## src/rtl/dcache_qspi_pkg.sv

```systemverilog
// Shared types and constants for the data-cache QSPI line sequencer.
package dcache_qspi_pkg;

   typedef enum logic [2:0] {
      IDLE,
      CMD,
      ADDR,
      DUMMY,
      RDATA,
      WDATA,
      GAP
   } state_t;

   localparam logic [7:0] CMD_READ_DEFAULT  = 8'hEB;
   localparam logic [7:0] CMD_WRITE_DEFAULT = 8'h38;

   localparam int CMD_NIBBLES  = 2;
   localparam int ADDR_NIBBLES = 6;

   // One nibble counter serves every state; 4 bits covers the longest phase.
   localparam int CNT_W = 4;

endpackage

```

## src/rtl/dcache_qspi.sv

```systemverilog
// Line-transfer sequencer between the data cache and a 4-bit QSPI PSRAM.
// Writebacks stream the line out of the cache, fills stream it back in,
// and busy holds the pipeline for the whole transaction.
module dcache_qspi
   import dcache_qspi_pkg::*;
#(
   parameter int          PA          = 22,
   parameter int          LINE_LENGTH = 4,
   parameter int          READ_DUMMY  = 6,
   parameter int          CS_HIGH     = 1,
   parameter logic [7:0]  CMD_READ    = CMD_READ_DEFAULT,
   parameter logic [7:0]  CMD_WRITE   = CMD_WRITE_DEFAULT
)(
   input  logic                                clk,
   input  logic                                reset,
   input  logic                                req,
   input  logic                                fault,
   input  logic                                push,
   input  logic                                pull,
   input  logic [PA-$clog2(LINE_LENGTH)-1:0]   tag,
   input  logic [3:0]                          dwrite,
   output logic [3:0]                          dread,
   output logic                                wstrobe_d,
   output logic                                rstrobe_d,
   output logic                                busy,
   output logic                                qspi_cs_n,
   output logic                                qspi_sclk_en,
   output logic [3:0]                          qspi_io_out,
   output logic                                qspi_io_oe,
   input  logic [3:0]                          qspi_io_in
);

   localparam int OFF_W   = $clog2(LINE_LENGTH);
   localparam int TAG_W   = PA - OFF_W;
   localparam int NIBBLES = 2 * LINE_LENGTH;

   state_t             state;
   state_t             next;
   logic [CNT_W-1:0]   cnt;
   logic [TAG_W-1:0]   tag_q;
   logic               write_op;
   logic [3:0]         io_in_q;
   logic               accept;
   logic               last;
   int                 len;
   logic [7:0]         opcode;
   logic [23:0]        addr;
   logic [23:0]        addr_shift;

   // A new transaction starts only from IDLE; push wins over pull.
   assign accept = (state == IDLE) && req && !fault && (push || pull) && !reset;

   assign opcode     = write_op ? CMD_WRITE : CMD_READ;
   assign addr       = 24'({tag_q, {OFF_W{1'b0}}});
   assign addr_shift = addr << {cnt, 2'b00};

   assign busy  = (state != IDLE) || accept;
   assign dread = io_in_q;

   // Length of the current phase; RDATA runs one extra cycle so the
   // registered read data can drain while cs_n is still low.
   always_comb begin
      len = 1;
      case (state)
         CMD:     len = CMD_NIBBLES;
         ADDR:    len = ADDR_NIBBLES;
         DUMMY:   len = READ_DUMMY;
         RDATA:   len = NIBBLES + 1;
         WDATA:   len = NIBBLES;
         GAP:     len = CS_HIGH;
         default: len = 1;
      endcase
      last = (int'(cnt) == len - 1);
   end

   // State register and per-phase nibble counter, reloaded on every transition.
   always_ff @(posedge clk) begin
      if (reset) begin
         state <= IDLE;
         cnt   <= '0;
      end else begin
         state <= next;
         if ((next != state) || (next == IDLE))
            cnt <= '0;
         else
            cnt <= cnt + CNT_W'(1);
      end
   end

   // Transaction parameters are captured at acceptance; the pad input is
   // registered unconditionally so read data lands one cycle after its SCLK.
   always_ff @(posedge clk) begin
      if (reset) begin
         tag_q    <= '0;
         write_op <= 1'b0;
         io_in_q  <= '0;
      end else begin
         io_in_q <= qspi_io_in;
         if (accept) begin
            tag_q    <= tag;
            write_op <= push;
         end
      end
   end

   // Phase sequencing; inputs other than reset are ignored once running.
   always_comb begin
      next = state;
      case (state)
         IDLE:    if (accept) next = CMD;
         CMD:     if (last) next = ADDR;
         ADDR:    if (last) next = write_op ? WDATA : ((READ_DUMMY > 0) ? DUMMY : RDATA);
         DUMMY:   if (last) next = RDATA;
         RDATA:   if (last) next = GAP;
         WDATA:   if (last) next = GAP;
         GAP:     if (last) next = IDLE;
         default: next = IDLE;
      endcase
   end

   // Bus and cache strobe outputs decoded from the phase and nibble count.
   always_comb begin
      qspi_cs_n    = 1'b1;
      qspi_sclk_en = 1'b0;
      qspi_io_oe   = 1'b0;
      qspi_io_out  = 4'h0;
      wstrobe_d    = 1'b0;
      rstrobe_d    = 1'b0;
      case (state)
         CMD: begin
            qspi_cs_n    = 1'b0;
            qspi_sclk_en = 1'b1;
            qspi_io_oe   = 1'b1;
            qspi_io_out  = cnt[0] ? opcode[3:0] : opcode[7:4];
         end
         ADDR: begin
            qspi_cs_n    = 1'b0;
            qspi_sclk_en = 1'b1;
            qspi_io_oe   = 1'b1;
            qspi_io_out  = addr_shift[23:20];
         end
         DUMMY: begin
            qspi_cs_n    = 1'b0;
            qspi_sclk_en = 1'b1;
         end
         RDATA: begin
            qspi_cs_n    = 1'b0;
            qspi_sclk_en = (int'(cnt) < NIBBLES);
            wstrobe_d    = (cnt != '0);
         end
         WDATA: begin
            qspi_cs_n    = 1'b0;
            qspi_sclk_en = 1'b1;
            qspi_io_oe   = 1'b1;
            qspi_io_out  = dwrite;
            rstrobe_d    = 1'b1;
         end
         default: begin
            qspi_cs_n    = 1'b1;
         end
      endcase
   end

endmodule

```

## config.mk

```make
export PLATFORM = asap7
export DESIGN_NAME = dcache_qspi
export DESIGN_NICKNAME = d
export VERILOG_FILES = /design/src/rtl/dcache_qspi_pkg.sv /design/src/rtl/dcache_qspi.sv
export SDC_FILE = /design/constraint.sdc
export NUM_CORES = 1
export LEC_CHECK = 0
export BUFFER_PORTS_ARGS = -buffer_cell BUFx2_ASAP7_75t_R
export CAP_MARGIN = 20
export CORE_AREA = 1.2 1.2 11.9 12.1
export CORNER = BC
export DETAILED_ROUTE_END_ITERATION = 8
export DIE_AREA = 0 0 13.1 13.3
export GPL_TIMING_DRIVEN = 0
export HOLD_SLACK_MARGIN = 5.0
export PLACE_DENSITY = 0.42
export SYNTH_ARGS = -nofsm -noshare
export SYNTH_HDL_FRONTEND = slang
export SYNTH_SLANG_ARGS = --single-unit
export TNS_END_PERCENT = 10
```

## constraint.sdc

```tcl
# times in ps, capacitances in fF
create_clock -name clk -period 255 [get_ports clk]
set_clock_uncertainty 10 [all_clocks]
set_input_delay 25.5 -clock clk [delete_from_list [all_inputs] [get_ports clk]]
set_output_delay 25.5 -clock clk [all_outputs]
set_load 2 [all_outputs]
```

==> metrics, run 1 <==
run status=finished, final reports clean; first-pass GRT wire length=1.101 mm; GR Util All Layers=4.963%; DP HPWL=532.7 um; min cycle time layout=248.4 ps; Die Footprint=174.2 um^2; Placed Area=32.19 um^2; share of the synthesized area in the top cell type=35.22%; Net Sw Power=0.0001585 W; clock sink count=32; post-route ant nets=0; DR WL/cell=1.800 um; Worst setup endpoint=qspi_io_out[1]; fin nets=350; RR Endpoint=tag_q[16]; setup bufs post-CTS=0; post-synth top area cell=DFFHQNx1; LEAKAGE=24.65 nW; diode count=0; count of cell types in the netlist=31; hold_ws=6.181 ps; Clock transition at path regs=17 ps; gr ovfl total=0; Reg power frac=37.7%; Final Util=33.06%; part of the power in the clock network=32.4%; worst setup path class=reg -> out; Critical Path Start=cnt[0]; fmax=4.025 GHz; Arr. time, crit path=213 ps; Max clock buf depth=2; crit share post-route=97.43%; drt via density=5.873; most common flop cell mapped by yosys=DFFHQNx1; Fin. Hold Viols=0; PwrDens=15380 mW/mm^2; Slew @ Worst Pin=46.41 ps; Sw Share=27.82%; clock root buffer=BUFx4; number of port buffers=47; initial core utilization=23.65%; Num CTS Buffers=5; Core Region=112.0 um^2; Initial DRT Pass Iterations=3; CTS tree=built; Synthesized Nets=247; num rows=39; Syn Area/Cell=0.1244 um^2; Max-slew headroom=85.50%; reg2reg path depth=6; yosys warns=1; Post-Layout Inst Area=37.03 um^2; 1st-iter DRT viols=39; Synth area leaders=DFFHQNx1, OA211x2, NAND2x1; die width=13.10 um; Slew Limit Fails=0; Worst R2R Start=state[2]; Final Setup Violations=0; internal power=0.0004112 W; IR drop worst, VDD=3.256 mV; Post-Syn Area=26.49 um^2; CP required=220 ps; routability cong.=0.5382; # DRC=0; synth-to-layout area growth=39.79%; Via Count=2320; worst hold path class=in -> reg; drt total wl=711 um; Die Ht=13.30 um; number of global-route vias before repair=2333; share of cells above drive strength 1=58.99%; worst-path maximum fanout=10; Worst setup SP type=flip-flop; internal reg-to-reg setup slack=19 ps; htree depth=2; Gate Count Post-Synth=213; setup TNS=0 ps; largest net degree at the start of global routing=11; Comb pwr share=29.9%; RSZ-0062 raised after global routing=yes; register area share after synthesis=35.22%; worst hold start=push; #FFs+latches synth=32; # IOs=48; # Max-Cap Violations=0; worst skew pair latency=41 ps; Async SR Flop Fraction=0%; Critical Path End Type=primary output
-- placed cells by master (no fill, tap or decap), drive strengths merged --
cell / n
INV: 17
NOR2: 4
OAI21: 5
BUF: 120
OA222: 1
OR2: 4
AO221: 1
AND3: 8
NAND2: 27
XNOR2: 1
OA211: 27
OR5: 3
NAND3: 1
OA221: 1
DFFHQN: 32
OA31: 1
OA21: 4
OR3: 4
AND4: 4
AO32: 3
AO21: 26
AOI21: 2
XOR2: 2
OR4: 2
AND2: 17
-- worst max-delay path: stages (launching register included) --
cell and delay, ps:
DFFHQNx1 42, BUFx4f 22, BUFx4f 21, NAND2x1 16, OA222x2 29, OAI21x1 7
AO21x1 16, BUFx2 16
-- power groups by stage --
stage	sequential (W)	clock, W	combinational [W]
2_1_floorplan	0.000220	0	0.000119
3_5_place_dp	0.000222	0	0.000154
5_1_grt	0.000216	0.000192	0.000179
4_1_cts	0.000215	0.000188	0.000170
6_report	0.000215	0.000184	0.000170
3_3_place_gp	0.000222	0	0.000154
-- logic make-up (layout without fill, tap and decap cells) --
family                    after synthesis  in the layout  synth area share (%)
xor gates and xnor gates                3              3                 1.816
DFF                                    32             32                 35.22
and+or+nand+nor                        74             74                 25.92
AOI/OAI and AO/OA                      71             71                 29.39
buffers and inverters                  33            137                 7.650
-- synthesized netlist by cell type, types with 4 or more instances --
master     n
AO21x1    25
OAI21x1    5
NOR2x1     4
AND4x2     4
BUFx2     13
INVx1     16
NAND2x1   26
OA21x2     4
AND2x2    17
OA211x2   27
AND3x1     8
OR3x1      4
DFFHQNx1  32
-- area by class of cell --
class                   count  area, um^2
well taps                  78       2.274
clock buffers               8       1.137
multi-input cells         148       15.13
plain buffers              16       1.371
repair buffers             96       6.998
inverters                  17      0.7582
flip-flops and latches     32       9.360
fillers                   608       74.98
-- per-layer routing --
metal	global-route usage (%)	vias to the layer above	wire length, um	share of wire, %
M7	0	-	0	0
M6	0	0	0	0
M5	1.784	0	34	4.8
M4	1.860	33	47	6.6
M3	9.548	86	331	47
M2	11.09	1244	298	42
M1	-	957	-	-
-- state kept, by name, indices dropped and copies added, names as in the netlist --
signal,flops
state,3
tag_q,20
dread,4
write_op,1
cnt,4
-- timing repair --
| action | CTS | global route |
|---|---|---|
| hold endpoints to repair | 26 | 2 |
| hold buffers | 47 | 2 |
| resized for setup | 3 | 4 |
| endpoints found under the setup margin | 4 | 4 |
-- metrics by stage --
step | power, W | setup slack [ps] | instances
2_1_floorplan | 0.0003392 | 38.91 | 213
3_3_place_gp | 0.0003758 | 10.18 | 338
3_5_place_dp | 0.0003752 | 12.01 | 338
4_1_cts | 0.0005728 | 1.622 | 393
5_1_grt | 0.0005862 | -0.09723 | 395
6_report | 0.0005697 | 6.555 | 395
-- how the worst min path moves through the flow --
stage,endpoint,slack [ps],depth (start not counted)
after global placement,state[2],26,2
after CTS,tag_q[14],5,3
after floorplan,state[2],10,1
after global routing,tag_q[11],5,3
after detailed placement,state[2],26,2
final,write_op,6,3
No activity file was read; power rests on OpenSTA's default activity.
==> run 2: changes to the inputs <==
--- a/config.mk
+++ b/config.mk
@@ -13,6 +13,7 @@
 export DIE_AREA = 0 0 13.1 13.3
 export GPL_TIMING_DRIVEN = 0
 export HOLD_SLACK_MARGIN = 5.0
+export MAX_ROUTING_LAYER = M5
 export PLACE_DENSITY = 0.42
 export SYNTH_ARGS = -nofsm -noshare
 export SYNTH_HDL_FRONTEND = slang
==> run 2 against run 1 <==
Non-clock buffer count unchanged. Maximum frequency up 0.24%. Largest cell class unchanged. Clock-buffer cell count unchanged. Critical endpoint is now qspi_io_out[3]. Highest routed layer unchanged. Critical path depth decreased by 2. Sequential power hardly changed. Clock power about the same. Sequential share of layout area barely moved.
==> metrics, run 2 (synthesis results as in run 1) <==
run status=finished, final reports clean; # DRC=0 (unchanged); LEAKAGE=24.74 nW (+0.36%); delay-heaviest family, CP=flip-flops; WP buf/inv=2 (-1); die width=13.10 um (unchanged); Fin. Hold Viols=0 (unchanged); # Max-Cap Violations=0 (unchanged); post-route ant nets=0 (unchanged); Arr. time, crit path=212 ps (about the same); fin nets=350 (unchanged); htree depth=2 (unchanged); routability cong.=0.5750 (+6.8%); slowest cell delay on critical path=53 ps (+11 ps); fmax=4.035 GHz (+0.24%); Comb pwr share=29.9% (about the same); number of flip-flops in the largest register=20 (unchanged); Final Setup Violations=0 (unchanged); Num CTS Buffers=5 (unchanged); synth-to-layout area growth=39.90% (about the same); commonest non-fill, non-tap cell in the layout=BUFx2; clock sink count=32 (unchanged); PwrDens=15410 mW/mm^2 (+0.14%); worst hold path class=in -> reg; Clock transition at path regs=16 ps (about the same); CP max-delay cell=DFFHQNx2; setup TNS=0 ps (unchanged); Worst path depth=5 (-2); gr ovfl total=0 (unchanged); worst setup path class=reg -> out; crit share post-route=97.20% (-0.23 points); crit-path cells=BUFx2, AND2x2, AND3x1, AO32x1, BUFx2; 1st-iter DRT viols=61 (+56%); worst skew pair latency=42 ps (about the same); diode count=0 (unchanged); Slew @ Worst Pin=46.34 ps (-0.07245 ps); setup bufs post-CTS=0 (unchanged); Die Ht=13.30 um (unchanged); Max-slew headroom=85.52% (about the same); most frequent cells in the layout=BUFx2, DFFHQNx1, OA211x2; Initial DRT Pass Iterations=2 (-1); worst-path maximum fanout=10 (unchanged); Via Count=2318 (-0.086%); IR drop worst, VDD=3.257 mV (about the same); number of global-route vias before repair=2314 (-0.81%); largest net degree at the start of global routing=11 (unchanged); Slew Limit Fails=0 (unchanged); first-pass GRT wire length=1.109 mm (+0.73%); Max clock buf depth=2 (unchanged); Worst setup SP type=flip-flop; Critical Path End Type=primary output; drt via density=5.868 (about the same); RSZ-0062 raised after global routing=no; CTS tree=built; Sw Share=27.89% (+0.065 points); most frequent cell on the critical path=BUFx2; hold depth=3 (unchanged); hold_ws=6.114 ps (-0.06709 ps); share of cells above drive strength 1=58.99% (unchanged); Reg power frac=37.6% (about the same); Biggest register=tag_q; # IOs=48 (unchanged); number of port buffers=47 (unchanged); final std cells w/o fill=395 (unchanged); clock root buffer=BUFx4; min cycle time layout=247.9 ps (-0.5894 ps); CP required=220 ps (about the same); placed cell count=338 (unchanged); Tot Pwr=0.0005709 W (+0.21%); GR Util All Layers=6.484% (+1.5 points); Core Region=112.0 um^2 (unchanged); Net Sw Power=0.0001592 W (+0.45%); DR WL/cell=1.803 um (+0.14%); drt total wl=712 um (+0.14%); Die Footprint=174.2 um^2 (unchanged); initial core utilization=23.65% (unchanged); num rows=39 (unchanged); reg2reg path depth=6 (unchanged); DP HPWL=532.7 um (unchanged); internal power=0.0004117 W (+0.12%); part of the power in the clock network=32.4% (about the same)
run 2: cell types whose count changed in the layout (fill, tap and decap cells not counted):
cell and change:
BUFx6f +1, BUFx4f -1
run 2: area by class of cell:
cell class                      instances  area [um^2]
Sequential cell                        32        9.360
Multi-Input combinational cell        148        15.13
Timing Repair Buffer                   96        6.998
Clock buffer                            8        1.137
Tap cell                               78        2.274
Fill cell                             609        74.96
Inverter                               17       0.7582
Buffer                                 16        1.400
run 2: layer usage:
metal	part of all wire, %	vias to the layer above	wire length (um)	track usage [%]
M1	-	957	-	-
M2	43	1227	306	11.51
M3	47	99	334	9.685
M4	5.9	35	42	1.535
M5	3.9	0	28	1.552
M6	0	0	0	-
M7	0	-	0	-
run 2: worst paths after layout:
path | startpoint | endpoint | slack, ps
max reg2reg | state[2] | tag_q[16] | 20
min | tag[7] | tag_q[7] | 6
max | state[2] | qspi_io_out[3] | 7
min reg2reg | tag_q[16] | tag_q[16] | 47
run 2: worst min-delay path, delay by kind of cell:
kind            cells  cell delay [ps]
buf+inv             2               22
compound gates      1               21
run 2: timing repair:
item,in CTS,in global routing
endpoints found under the hold margin,26,2
resized for setup,3,5
endpoints found under the setup margin,4,4
hold buffers,47,2
run 2: power groups by stage:
stage	clock, W	sequential, W	combinational (W)
finish	0.000185	0.000215	0.000171
global route	0.000192	0.000216	0.000179
CTS	0.000188	0.000215	0.000170
detailed placement	0	0.000222	0.000154
global placement	0	0.000222	0.000154
floorplan	0	0.000220	0.000119
run 2: through the flow:
step	worst slack (ps)	utilization, %	area, um^2
3_3_place_gp	10.12	28.74	32.19
4_1_cts	1.536	32.85	36.80
2_1_floorplan	38.91	-	26.49
5_1_grt	1.347	33.09	37.06
6_report	7.145	33.09	37.06
3_5_place_dp	11.95	28.74	32.19
==> run 3: changes to the inputs <==
--- a/config.mk
+++ b/config.mk
@@ -6,7 +6,6 @@
 export NUM_CORES = 1
 export LEC_CHECK = 0
 export BUFFER_PORTS_ARGS = -buffer_cell BUFx2_ASAP7_75t_R
-export CAP_MARGIN = 20
 export CORE_AREA = 1.2 1.2 11.9 12.1
 export CORNER = BC
 export DETAILED_ROUTE_END_ITERATION = 8
@@ -15,6 +14,7 @@
 export HOLD_SLACK_MARGIN = 5.0
 export MAX_ROUTING_LAYER = M5
 export PLACE_DENSITY = 0.42
+export RECOVER_POWER = 50
 export SYNTH_ARGS = -nofsm -noshare
 export SYNTH_HDL_FRONTEND = slang
 export SYNTH_SLANG_ARGS = --single-unit
==> run 3 against run 2 <==
Via count fell by 0.13%. Utilization down 0.078 points. First-iteration DRC count unchanged. Sequential cell count is the same. Total power down 0.35%.
==> metrics, run 3 (synthesis results as in run 1) <==
worst slack, placed=11.95 ps (unchanged); delay-heaviest family, CP=flip-flops; Via Count=2315 (-0.13%); Die Footprint=174.2 um^2 (unchanged); reg2reg path depth=7 (+1); RSZ-0062 raised after global routing=no; CTS tree=built; crit share post-route=97.20% (about the same); Slew @ Worst Pin=46.34 ps (unchanged); fin nets=350 (unchanged); setup bufs post-CTS=0 (unchanged); worst setup path class=reg -> out; WP buf/inv=2 (unchanged); Final Setup Violations=0 (unchanged); min cycle time layout=247.9 ps (+0.003510 ps); most frequent cell on the critical path=BUFx2; DR WL/cell=1.800 um (-0.14%); M4 GRT Util=1.535% (unchanged); worst hold path class=in -> reg; Critical Path End Type=primary output; Core Region=112.0 um^2 (unchanged); Biggest register=tag_q; largest net degree at the start of global routing=11 (unchanged); LEAKAGE=24.54 nW (-0.82%); share of cells above drive strength 1=58.68% (-0.32 points); commonest non-fill, non-tap cell in the layout=BUFx2; IR drop worst, VDD=3.249 mV (-0.24%); num rows=39 (unchanged); CP required=220 ps (about the same); gr ovfl total=0 (unchanged); Clock transition at path regs=16 ps (about the same); M2 Use GR=11.51% (unchanged); number of global-route vias before repair=2314 (unchanged); worst hold start=tag[7]; run status=finished, final reports clean; clock sink count=32 (unchanged); GR Layer Usage M3=9.685% (unchanged); htree depth=2 (unchanged); # DRC=0 (unchanged); slowest cell delay on critical path=53 ps (about the same); drt via density=5.861 (-0.13%); post-route ant nets=0 (unchanged); synth-to-layout area growth=39.57%; most frequent cells in the layout=BUFx2, DFFHQNx1, OA211x2; number of flip-flops in the largest register=20 (unchanged); Fill cells=609 (unchanged); Initial DRT Pass Iterations=2 (unchanged); routability cong.=0.5750 (unchanged); worst skew pair latency=42 ps (about the same); GR Util All Layers=6.484% (unchanged); Max-slew headroom=85.52% (unchanged); Arr. time, crit path=212 ps (about the same); fmax=4.035 GHz (about the same); Tot Pwr=0.0005689 W (-0.35%); Die Ht=13.30 um (unchanged); clock root buffer=BUFx4; Worst setup SP type=flip-flop; RR Endpoint=cnt[0]; CP max-delay cell=DFFHQNx2; worst setup margin=7.141 ps (-0.003510 ps); DP HPWL=532.7 um (unchanged); crit-path cells=BUFx2, AND2x2, AND3x1, AO32x1, BUFx2; Fin. Hold Viols=0 (unchanged); Slew Limit Fails=0 (unchanged); die width=13.10 um (unchanged); setup TNS=0 ps (unchanged); Max clock buf depth=2 (unchanged); hold depth=3 (unchanged); 1st-iter DRT viols=61 (unchanged); drt total wl=711 um (-0.14%); grt peak-use layer=M2; PwrDens=15390 mW/mm^2 (-0.12%); worst-path maximum fanout=10 (unchanged); initial core utilization=23.65% (unchanged); Worst R2R Start=state[1]; Num CTS Buffers=5 (unchanged); diode count=0 (unchanged); # IOs=48 (unchanged); number of port buffers=47 (unchanged); first-pass GRT wire length=1.109 mm (unchanged); # Max-Cap Violations=0 (unchanged); Min-Delay Endpoint=tag_q[7]; internal reg-to-reg setup slack=10 ps (-10 ps)
[run 3: stage by stage]
step	hold WS (ps)	std cells	util [%]	cell area, um^2
after global placement	26.17	338	28.74	32.19
after detailed placement	26.36	338	28.74	32.19
after global routing	5.027	395	33.01	36.97
after floorplan	10.23	213	-	26.49
final	6.123	395	33.01	36.97
after CTS	5.043	393	32.85	36.80
[run 3: worst max-delay path by stage]
stage	from	end	depth (start not counted)
6_report	state[2]	qspi_io_out[3]	5
3_5_place_dp	state[2]	tag_q[4]	6
2_1_floorplan	state[0]	cnt[0]	7
5_1_grt	cnt[2]	qspi_io_out[0]	6
3_3_place_gp	state[2]	tag_q[16]	6
4_1_cts	cnt[0]	qspi_io_out[1]	7
[run 3: final cells by class]
class                           count  area, um^2  area share (%)
Inverter                           17      0.7582           2.050
Clock buffer                        8       1.137           3.076
Buffer                             16       1.327           3.588
Timing Repair Buffer               96       6.998           18.93
Multi-Input combinational cell    148       15.12           40.89
Sequential cell                    32       9.360           25.32
Tap cell                           78       2.274           6.151
[run 3: what timing repair did]
item | 4_1_cts | 5_1_grt
hold buffers | 47 | 2
setup endpoints to repair | 4 | 4
gates cloned | 0 | 0
resized for setup | 3 | 5
endpoints found under the hold margin | 26 | 2
[run 3: report_power, final]
part | internal (W) | switching, W
combinational | 0.0000911 | 0.0000781
sequential | 0.000205 | 0.00000926
clock | 0.000113 | 0.0000716
[run 3: worst min-delay path: cells and delay by family]
family,cells,cell delay [ps]
AO/OA/AOI/OAI,1,21
buffers and inverters,2,22
[run 3: per-layer routing]
layer	part of all wire (%)	wire (um)	vias to the layer above
M7	0	0	-
M6	0	0	0
M5	3.9	28	0
M4	5.9	42	35
M1	-	-	957
M2	43	306	1220
M3	47	333	103
